==> src/rtl/bin_to_bcd_pkg.sv <==
// Purpose: shared types and constants for the sequential binary-to-BCD converter.
// Latency: n/a (declarations only).
// Backpressure: n/a.
package bin_to_bcd_pkg;

   // One shift per input bit.
   localparam int ITER   = 16;
   // Five digits cover 0..65535.
   localparam int DIGITS = 5;
   // Packed BCD result width.
   localparam int BCDW   = 4 * DIGITS;

   typedef enum logic [1:0] {
      IDLE  = 2'd0,
      SHIFT = 2'd1,
      DONE  = 2'd2
   } state_t;

endpackage

==> src/rtl/bcd_digit_adj.sv <==
// Purpose: double-dabble nibble correction, adds 3 to a BCD digit that is 5 or more.
// Latency: combinational.
// Backpressure: none, pure function of its input.
module bcd_digit_adj (
   input  logic [3:0] nib,
   output logic [3:0] nib_adj
);

   // Correct before the shift so the digit carries cleanly into the next one.
   assign nib_adj = (nib >= 4'd5) ? (nib + 4'd3) : nib;

endmodule

==> src/rtl/bin_to_bcd_seq.sv <==
// Purpose: 16-bit unsigned binary to 5-digit packed BCD, shift-and-add-3, one bit per clock.
// Latency: accept edge t0, shifts t1..t16, done and new bcd after t16, ready again after t17.
// Backpressure: start is only sampled while ready is high; requests in SHIFT/DONE are dropped.
module bin_to_bcd_seq
   import bin_to_bcd_pkg::*;
#(
   parameter int WIDTH  = 16,
   parameter int DIGITS = 5
) (
   input  logic                  clk,
   input  logic                  reset,
   input  logic                  start,
   input  logic [WIDTH-1:0]      bin,
   output logic                  ready,
   output logic                  done,
   output logic [4*DIGITS-1:0]   bcd
);

   // Work register: BCD digits on top, remaining binary bits underneath.
   localparam int WW = 4 * DIGITS + WIDTH;

   state_t           state;
   state_t           state_nxt;
   logic [WW-1:0]    work;
   logic [WW-1:0]    work_adj;
   logic [WW-1:0]    work_shl;
   logic [3:0]       cnt;
   logic             last_shift;

   // Per-digit correction of the BCD half; the binary half passes through untouched.
   genvar g;
   generate
      for (g = 0; g < DIGITS; g++) begin : g_adj
         bcd_digit_adj u_adj (
            .nib     (work[WIDTH + 4*g +: 4]),
            .nib_adj (work_adj[WIDTH + 4*g +: 4])
         );
      end
   endgenerate

   assign work_adj[WIDTH-1:0] = work[WIDTH-1:0];

   // The MSB that falls off the top is always zero for a 16-bit input.
   assign work_shl = work_adj << 1;

   // Next-state and handshake outputs.
   always_comb begin
      state_nxt  = state;
      ready      = 1'b0;
      done       = 1'b0;
      last_shift = 1'b0;
      case (state)
         IDLE: begin
            ready = 1'b1;
            if (start) begin
               state_nxt = SHIFT;
            end
         end
         SHIFT: begin
            // Counter wraps 15 -> 0 on the final shift.
            last_shift = (cnt == 4'(ITER - 1));
            if (last_shift) begin
               state_nxt = DONE;
            end
         end
         DONE: begin
            done      = 1'b1;
            state_nxt = IDLE;
         end
         default: begin
            state_nxt = IDLE;
         end
      endcase
   end

   // State register.
   always_ff @(posedge clk or negedge reset) begin
      if (!reset) begin
         state <= IDLE;
      end else begin
         state <= state_nxt;
      end
   end

   // Work register and iteration counter: load on accept, correct-then-shift while converting.
   always_ff @(posedge clk or negedge reset) begin
      if (!reset) begin
         work <= '0;
         cnt  <= 4'd0;
      end else begin
         case (state)
            IDLE: begin
               if (start) begin
                  work <= {{(4*DIGITS){1'b0}}, bin};
                  cnt  <= 4'd0;
               end
            end
            SHIFT: begin
               work <= work_shl;
               cnt  <= cnt + 4'd1;
            end
            default: begin
               work <= work;
               cnt  <= cnt;
            end
         endcase
      end
   end

   // Result register: only updated by the final shift, so it holds steady during conversion.
   always_ff @(posedge clk or negedge reset) begin
      if (!reset) begin
         bcd <= '0;
      end else if (last_shift) begin
         bcd <= work_shl[WW-1:WIDTH];
      end
   end

endmodule

==> config.mk <==
export PLATFORM = ihp-sg13g2
export DESIGN_NAME = bin_to_bcd_seq
export DESIGN_NICKNAME = d
export VERILOG_FILES = /design/src/rtl/bin_to_bcd_pkg.sv /design/src/rtl/bcd_digit_adj.sv /design/src/rtl/bin_to_bcd_seq.sv
export SDC_FILE = /design/constraint.sdc
export NUM_CORES = 1
export LEC_CHECK = 0
export CORE_MARGIN = 18
export CORE_UTILIZATION = 40
export CTS_BUF_LIST = sg13g2_buf_4
export DETAILED_ROUTE_END_ITERATION = 12
export DONT_BUFFER_PORTS = 1
export GPL_TIMING_DRIVEN = 0
export SETUP_SLACK_MARGIN = 0.5
export SLEW_MARGIN = 20
export SYNTH_ARGS = -nofsm -noshare
export SYNTH_HDL_FRONTEND = slang
export SYNTH_SLANG_ARGS = --single-unit
export TNS_END_PERCENT = 10
==> constraint.sdc <==
create_clock -name clk -period 1.6 [get_ports clk]
set_clock_uncertainty 0.1 [all_clocks]
set_input_delay 0.32 -clock clk [delete_from_list [all_inputs] [get_ports clk]]
set_output_delay 0.32 -clock clk [all_outputs]
set_load 0.02 [all_outputs]
==> results of run 1 <==
[layer usage]
metal | up-vias | track usage (%) | routed length [µm]
Metal1 | 1073 | - | -
Metal5 | - | 0 | 0
Metal2 | 971 | 15.9 | 5580
Metal3 | 29 | 8.50 | 3850
Metal4 | 0 | 0 | 93
[worst max-delay path, cell delays in order, from the launching register on]
cell	delay, ns
dfrbpq_1	0.19
buf_8	0.08
buf_16	0.06
nor2b_2	0.11
buf_8	0.09
nand3_1	0.11
buf_8	0.13
buf_16	0.08
buf_16	0.07
o21ai_1	0.09
[sequential cells by signal (all words and copies together), names as in the netlist]
signal  count
cnt         4
work       36
state       2
bcd        20
[cell families (layout without fill, tap and decap cells)]
family                 Yosys count  after routing
multiplexers                    46             46
XOR/XNOR                         4              4
buffers and inverters           34             78
flip-flops                      62             62
AO/OA/AOI/OAI                   68             68
AND/OR/NAND/NOR                 54             54
[path summary, 6_finish.rpt]
kind / to / slack, ns / depth (start not counted)
max: bcd[10] / 0.35 / 9
min: bcd[11] / 0.04 / 0
max reg2reg: bcd[10] / 0.35 / 9
min reg2reg: work[33] / 0.22 / 2
max in group asynchronous: bcd[18] / 1.29 / 0
min in group clk: work[0] / 0.13 / 3
[Yosys cell counts, types with 5 or more instances]
library cell / n / share of area (%)
a21oi_1: 5 / 0.85
o21ai_1: 42 / 7.1
buf_1: 5 / 0.68
nand2_1: 23 / 3.1
a22oi_1: 16 / 3.2
nor2_1: 12 / 1.6
nor2b_1: 6 / 1.0
mux2_1: 46 / 16
a21o_1: 5 / 1.2
dfrbpq_1: 62 / 57
inv_1: 19 / 1.9
buf_8: 5 / 2.2
[cell usage in the layout, fill, tap and decap left out]
cell type  count
buf_4         18
nor2b_1        6
buf_16         9
and2_1         1
nor3_1         3
nor2_2         1
a21o_1         5
buf_2          8
xnor2_1        4
inv_8          1
nor2b_2        1
a21oi_1        5
nand3_1        4
buf_1         15
mux2_1        46
o21ai_1       42
dfrbpq_2       1
nor2_1        11
nand2b_1       3
inv_1         21
and3_1         1
dfrbpq_1      61
a22oi_1       16
buf_8          6
nand2_1       23
[per-stage QoR]
stage	TNS (ns)	power, µW	std cells
5_1_grt	0	6310	312
3_5_place_dp	-0.919	4990	280
4_1_cts	0	6000	311
2_1_floorplan	0	4590	268
6_report	0	5980	312
3_3_place_gp	0	4870	268
[final cells by class]
type / count / area [µm²]
fill: 737 / 6910
sequential: 62 / 3040
multi-input combinational: 172 / 1990
timing repair buffer: 25 / 457
buffer: 14 / 288
clock buffer: 17 / 247
inverter: 20 / 122
clock inverter: 2 / 10.9
[power groups by stage]
| stage | logic (µW) | registers (µW) | clock network [µW] |
|---|---|---|---|
| 2_1_floorplan | 1160 | 3430 | 0 |
| 3_3_place_gp | 1330 | 3540 | 0 |
| 3_5_place_dp | 1420 | 3560 | 0 |
| 4_1_cts | 1680 | 3550 | 772 |
| 5_1_grt | 1870 | 3610 | 838 |
| 6_report | 1700 | 3530 | 755 |
[repair_timing]
| action | in CTS | in global routing |
|---|---|---|
| setup endpoints to repair | 63 | 61 |
| pin swaps | 6 | 1 |
| hold buffers | 0 | 0 |
| setup buffers | 12 | 1 |
| gates resized for setup | 38 | 1 |
| hold endpoints to repair | 0 | 0 |
==> metrics.md, run 1 <==
| Metric | Value |
|---|---|
| Area after DPL | `5430 µm²` |
| Largest family of logic cells by synthesized area | `multiplexers` |
| Slew margin rel. | `about nine tenths` |
| Number of global-route vias before repair | `roughly 2100` |
| H-tree Lvls | `4` |
| Outcome | `finished with violations` |
| Port Buffers | `0` |
| Overall routing resource usage | `5.87%` |
| Max-fanout violation count | `1` |
| Syn_area_per_cell | `19.9 µm²` |
| Clock Tree Buf Depth | `2` |
| Int Pwr | `4420 µW` |
| Ys flop type | `dfrbpq_1` |
| Pin count of the biggest net entering global routing | `63` |
| Sequential share of the synthesized area | `between 50% and 60%` |
| Syn. warnings | `1` |
| Sw Share | `26.1%` |
| Drc violations | `0` |
| Fmax | `0.797 GHz` |
| Max-cap viol count | `0` |
| CP Data Required Time | `1.65 ns` |
| Diodes inserted | `0` |
| Final number of setup-violating endpoints | `0` |
| Compound-Gate Fraction of Synth Area | `12.4%` |
| Clock power frac | `12.6%` |
| Util after Layout | `between 40% and 50%` |
| Area of the core | `13100 µm²` |
| CTS root buf | `buf_4` |
| Setup crit end kind | `flop` |
| Count of unique library cells instantiated by Yosys | `22` |
| Initial Utilization | `40.9%` |
| Post-synthesis simple-gate area fraction | `8.11%` |
| Power per cell area | `972 nW/µm²` |
| Design area | `between 6000 and 7000 µm²` |
| Worst hold margin | `0.0387 ns` |
| Failing checks | `max-fanout violations` |
| GP Congestion | `0.465` |
| Slew Viols, Final | `0` |
| Drt first-iter violations | `80` |
| P_sw | `1560 µW` |
| DIE AREA | `23000 µm²` |
| Final WS setup | `0.345 ns` |
| Synth Cell Area | `about 5300 µm²` |
| Flops & latches, synth | `62` |
| Sequential fraction of design power | `about three fifths` |
| Layout area overhead | `15.2%` |
| Via count | `2073` |
| CTS Buf Count | `17` |
| DIE HEIGHT | `152 µm` |
| Final worst-path cycle share | `78.4%` |
| Worst VDD drop | `16.2 mV` |
| Die width | `152 µm` |
| Syn nets | `287` |
| Count of standard-cell rows | `30` |
| Clk slew on worst S/H paths | `approximately 0.040 ns` |
| Mux contribution to synthesized area | `between 10% and 20%` |
| Synth Instances | `around 270` |
| CTS tree | `built` |
| Dpl hpwl | `6450 µm` |
| Clk Latency, worst-skew pair | `0.28 ns` |
| Fraction of layout cells with a size suffix above 1 | `14.4%` |
| Leakage | `approximately 0.48 µW` |
| Reg2Reg Launch Point | `state[0]` |
| Detailed Routing Iterations Pass 1 | `4` |
| Setup Crit Path Kind | `flop to flop` |
| CP Launch Point | `state[0]` |
| ANT nets after route | `0` |
| Final wirelength | `9530 µm` |
| Worst-Margin Slew | `roughly 0.22 ns` |
| Worst Path Max Fanout | `8` |
| Min-Delay Path Class | `input port to asynchronous set/reset pin` |
| Nets | `331` |
| Startpoint class of the critical path | `flop` |
| # IOs | `roughly 40` |
| First-pass GRT wire length | `14900 µm` |
| RSZ-0062 raised after global routing | `yes` |
| Overflow after GRT | `0` |
| Xor-xnor portion of the synthesized cell area | `1.09%` |
| Initial antenna violation count | `0` |
| Via-per-instance ratio | `6.64` |
| Tapcells | `0` |
| Comb power frac | `28.3%` |
| Final Hold Viols | `0` |
| Final min period | `1.25 ns` |
| Avg WL per Cell | `30.5 µm` |
| CP Data Arrival Time | `about 1.3 ns` |
| Pre-CTS WS | `-0.117 ns` |
| Sink Count | `62` |
(Power assumes the default switching activity.)
==> run 2, diff against run 1 <==
- clock period: 1.6 -> 1.25 ns (I/O delays scaled with it)
==> run 2 against run 1 <==
Compared with the run above:
- the flow finishes with violations (negative hold slack, max-fanout violations, negative setup slack)
- power grew 32%
- sequential share of layout area fell by 1.4 points
- die area stayed put
- largest cell class unchanged
==> metrics.md, run 2 (same netlist as run 1, synthesis figures left out) <==
| Metric | Value |
|---|---|
| Drc violations | `0` |
| Util after Layout | `between 40 and 50%` |
| Min-Delay Path Class | `input port to asynchronous set/reset pin` |
| Via-per-instance ratio | `6.70` |
| DIE AREA | `roughly 23000 µm²` |
| Number of flip-flops in the largest register | `36` |
| Clk Latency, worst-skew pair | `between 0.2 and 0.3 ns` |
| Worst VDD drop | `13.2 mV` |
| Clock Tree Buf Depth | `2` |
| Most common cell after layout, fill and taps aside | `mux2_1` |
| Dpl hpwl | `6450 µm` |
| Slew Viols, Final | `0` |
| Final wirelength | `9700 µm` |
| Slew margin rel. | `91.9%` |
| H-tree Lvls | `4` |
| Outcome | `finished with violations` |
| Pin count of the biggest net entering global routing | `63` |
| Overflow after GRT | `0` |
| Worst-Margin Slew | `0.203 ns` |
| Count of standard-cell rows | `30` |
| First-pass GRT wire length | `14900 µm` |
| Final min period | `1.26 ns` |
| Area of the core | `~13000 µm²` |
| DRT Metal2 WL | `5710 µm` |
| Final WS setup | `-0.0117 ns` |
| Commonest non-fill, non-tap cells in the layout | `mux2_1 (46), o21ai_1 (42), dfrbpq_1 (41), inv_1 (21), dfrbpq_2 (21)` |
| R2R depth | `9` |
| Die width | `152 µm` |
| Port Buffers | `0` |
| Worst hold margin | `-0.0330 ns` |
| Failing checks | `negative hold slack, max-fanout violations, negative setup slack` |
| Worst path max stage delay | `around 0.19 ns` |
| Nets | `roughly 330` |
| Largest registers | `work x36, bcd x20, cnt x4` |
| Number of global-route vias before repair | `~2100` |
| Diodes inserted | `0` |
| Worst Path Max Fanout | `8` |
| Power per cell area | `1230 nW/µm²` |
| Pre-CTS WS | `-0.467 ns` |
| Clk slew on worst S/H paths | `0.04 ns` |
| Largest register by flop count | `work` |
| RSZ-0062 raised after global routing | `yes` |
| Fraction of layout cells with a size suffix above 1 | `25.6%` |
| Metal3 wire length | `approximately 3900 µm` |
| Metal4 wire len | `94 µm` |
| Sink Count | `62` |
| Startpoint class of the critical path | `flop` |
| Layout area overhead | `20.1%` |
| CP cell instances | `buf_8, buf_16, nor2b_2, buf_8, nand3_1, buf_8, buf_16, buf_16, o21ai_1` |
| GP Congestion | `0.465` |
| Avg WL per Cell | `between 30 and 40 µm` |
| CTS root buf | `buf_4` |
| Final number of setup-violating endpoints | `5` |
| DIE HEIGHT | `about 150 µm` |
| Setup Crit Path Kind | `flop to flop` |
| Tapcells | `0` |
| Initial Utilization | `40.9%` |
| CTS tree | `built` |
| CP Data Required Time | `1.30 ns` |
| CTS Buf Count | `17` |
| Overall routing resource usage | `5.87%` |
| Final Hold Viols | `15` |
| ANT nets after route | `0` |
| Total power | `7930 µW` |
| Leakage | `0.468 µW` |
| Via count | `2091` |
| Fmax | `just under 0.8 GHz` |
| Worst path slowest cell | `dfrbpq_1` |
| Drt first-iter violations | `98` |
| Detailed Routing Iterations Pass 1 | `4` |
| Initial antenna violation count | `0` |
| Setup crit end kind | `flop` |
| # IOs | `41` |
| Max-fanout violation count | `1` |
| Final worst-path cycle share | `101%` |
| CP Data Arrival Time | `1.31 ns` |
| Max-cap viol count | `0` |
[run 2: worst max-delay path, delay by kind of cell (launching register included)]
kind                   cells  cell delay [ns]
buffers and inverters      6             0.51
DFF                        1             0.19
AOI/OAI and AO/OA          1             0.09
and+or+nand+nor            2             0.22
[run 2: final cells by class]
cell class	count	area (µm²)
buffer	14	370
multi-input combinational	172	2030
sequential	62	3080
clock buffer	17	247
timing repair buffer	25	566
inverter	20	122
clock inverter	2	10.9
fill	718	6640
[run 2: metal layers]
metal   vias up  GRT usage (%)  share of wire, %
Metal5        -              0                 0
Metal4        0              0              0.97
Metal3       22           8.50                40
Metal2      994           15.9                59
Metal1     1075              -                 -
[run 2: per-stage QoR]
step / cell area (µm²) / TNS, ns / hold slack (ns) / std cells
final: 6420 / -0.0221 / -0.0330 / 312
after global routing: 6420 / -0.840 / -0.0406 / 312
after CTS: 6130 / 0 / -0.0233 / 311
after detailed placement: 5430 / -13.91 / 0.202 / 280
after global placement: 5350 / 0 / 0.197 / 268
after floorplan: 5350 / 0 / 0.183 / 268
[run 2: what timing repair did]
action | CTS | global route
gates resized for setup | 37 | 55
pin swaps | 7 | 7
endpoints found under the hold margin | 28 | 19
gates cloned | 0 | 0
setup buffers | 12 | 1
endpoints found under the setup margin | 84 | 84
[run 2: power by group]
part	internal, µW	switching [µW]	total, µW
Clock	498	475	973
Sequential	3940	652	4590
Combinational	1430	932	2370
Total	5870	2060	7930
[run 2: path summary, 6_finish.rpt]
check / slack (ns) / startpoint / end
min: -0.03 / reset / bcd[11]
max: -0.01 / state[0] / bcd[10]
min in group clk: 0.06 / bin[0] / work[0]
min reg2reg: 0.21 / work[33] / work[33]
max in group asynchronous: 1.01 / reset / work[32]
max reg2reg: -0.01 / state[0] / bcd[10]
==> run 3, diff against run 2 <==
- clock period: 1.25 -> 1.1 ns (I/O delays scaled with it)
==> run 3 against run 2 <==
Compared with the run above:
- the flow still finishes with violations (negative hold slack, max-fanout violations, negative setup slack)
- via count shrank 0.57%
- count of clock-buffer cells in the layout is the same
- combinational power grew 12%
- first-iteration DRC count grew 2.0%
- sequential power grew 14%
- cell area shrank 0.79%
- sequential share of layout area grew 0.38 points
==> metrics.md, run 3 (same netlist as run 1, synthesis figures left out) <==
| Metric | Value |
|---|---|
| Outcome | `finished with violations` |
| Failing checks | `negative hold slack, max-fanout violations, negative setup slack` |
| Drt first-iter violations | `100` |
| Worst VDD drop | `23.7 mV` |
| Overflow after GRT | `0` |
| Setup Crit Path Kind | `flop to flop` |
| Slew Viols, Final | `0` |
| Initial Utilization | `approximately 40%` |
| Port Buffers | `0` |
| Worst-Margin Slew | `roughly 0.20 ns` |
| Clk Latency, worst-skew pair | `0.28 ns` |
| Area of the core | `~13000 µm²` |
| Via count | `2079` |
| Clock Tree Buf Depth | `2` |
| Largest register by flop count | `work` |
| Final Hold Viols | `62` |
| CP Data Required Time | `1.15 ns` |
| H-tree Lvls | `4` |
| Max-fanout violation count | `1` |
| DIE HEIGHT | `around 150 µm` |
| R2r setup slk | `-0.15 ns` |
| Placed Instances | `between 200 and 300` |
| Clk slew on worst S/H paths | `about 0.040 ns` |
| Final WS setup | `-0.149 ns` |
| Leakage | `between 0.4 and 0.5 µW` |
| R2R depth | `9` |
| Fillers | `720` |
| CP Data Arrival Time | `between 1 and 1.5 ns` |
| Overall routing resource usage | `5.91%` |
| Fraction of layout cells with a size suffix above 1 | `around a quarter` |
| Largest registers | `work x36, bcd x20, cnt x4` |
| Number of flip-flops in the largest register | `36` |
| CTS Buf Count | `17` |
| Dpl hpwl | `6450 µm` |
| Worst Setup EP | `bcd[10]` |
| Commonest non-fill, non-tap cells in the layout | `mux2_1 (46), o21ai_1 (42), dfrbpq_1 (41), inv_1 (21), dfrbpq_2 (21)` |
| Final worst-path cycle share | `114%` |
| Via-per-instance ratio | `6.64` |
| Detailed Routing Iterations Pass 1 | `4` |
| Sink Count | `62` |
| Initial antenna violation count | `0` |
| Diodes inserted | `0` |
| Slew margin rel. | `91.9%` |
| CTS root buf | `buf_4` |
| ANT nets after route | `0` |
| First-pass GRT wire length | `around 15000 µm` |
| Die width | `152 µm` |
| Reg-to-reg endpoint | `bcd[10]` |
| Nets | `332` |
| Max-cap viol count | `0` |
| Final min period | `1.25 ns` |
| RSZ-0062 raised after global routing | `yes` |
| Startpoint class of the critical path | `flop` |
| Power per cell area | `~1400 nW/µm²` |
| Avg WL per Cell | `slightly above 30 µm` |
| Count of standard-cell rows | `30` |
| Most common cell after layout, fill and taps aside | `mux2_1` |
| Util after Layout | `roughly 49%` |
| Total power | `8960 µW` |
| Final Instance Count excl. Fillers | `between 300 and 400` |
| Min-Delay Path Class | `input port to asynchronous set/reset pin` |
| DIE AREA | `23000 µm²` |
| CP Launch Point | `state[0]` |
| Pin count of the biggest net entering global routing | `63` |
| GP Congestion | `0.465` |
| Reg2Reg Launch Point | `state[0]` |
| Setup crit end kind | `flop` |
| Drc violations | `0` |
| Tapcells | `0` |
| Worst hold margin | `-0.0613 ns` |
| Worst Path Max Fanout | `8` |
| Setup TNS | `-5.05 ns` |
| Fmax | `0.801 GHz` |
| # IOs | `41` |
| CTS tree | `built` |
| Final number of setup-violating endpoints | `a little over 50` |
| Final wirelength | `9760 µm` |
| Number of global-route vias before repair | `2157` |
| Layout area overhead | `19.1%` |
==> run 3: cell types whose count changed in the layout (fill, tap and decap cells not counted) <==
| cell | delta |
|---|---|
| buf_1 | +1 |
| buf_2 | +3 |
| buf_8 | -3 |
| nand2_2 | -4 |
| nand2_1 | +4 |
==> run 3: worst min-delay path by stage <==
stage | startpoint | to | slack [ns] | cells past startpoint
detailed placement | work[33] | work[33] | 0.20 | 2
global route | reset | bcd[11] | -0.07 | 0
CTS | reset | bcd[11] | -0.05 | 0
global placement | work[33] | work[33] | 0.20 | 2
floorplan | work[33] | work[33] | 0.18 | 2
finish | reset | bcd[11] | -0.06 | 0
==> run 3: timing repair <==
action                                  in CTS  in global routing
endpoints found under the setup margin      84                 84
pin swaps                                   15                  2
hold endpoints to repair                    62                 62
gates cloned                                 0                  0
setup buffers                               12                  2
resized for setup                           71                 13
==> run 3: metrics by stage <==
stage,setup WS (ns),cell area [µm²]
finish,-0.149,6370
floorplan,0.0462,5350
global route,-0.241,6370
global placement,-0.102,5350
detailed placement,-0.617,5430
CTS,-0.143,6230
==> run 3: routing by layer <==
layer | GRT usage [%] | share of wire (%) | wire [µm]
Metal2 | 16.1 | 58 | 5650
Metal3 | 8.51 | 40 | 3920
Metal4 | 0 | 2.0 | 192
Metal5 | 0 | 0 | 0
==> run 3: layout make-up <==
| type | count | area [µm²] | area share [%] |
|---|---|---|---|
| Sequential cell | 62 | 3080 | 48.3 |
| Multi-Input combinational cell | 172 | 2010 | 31.6 |
| Timing Repair Buffer | 26 | 573 | 9.00 |
| Buffer | 14 | 327 | 5.13 |
| Clock buffer | 17 | 247 | 3.87 |
| Inverter | 20 | 122 | 1.91 |
| Clock inverter | 2 | 10.9 | 0.171 |
==> run 3: power breakdown <==
part | switching (µW) | internal (µW) | total, µW
clock network | 531 | 566 | 1100
registers | 734 | 4470 | 5210
logic | 1050 | 1600 | 2650
total | 2320 | 6640 | 8960
==> run 3: critical path: stages, from the launching register on <==
cell and delay (ns):
dfrbpq_1 0.19, buf_8 0.08, buf_16 0.06, nor2b_2 0.11, buf_8 0.09, nand3_1 0.11
buf_8 0.13, buf_16 0.08, buf_16 0.07, o21ai_1 0.09
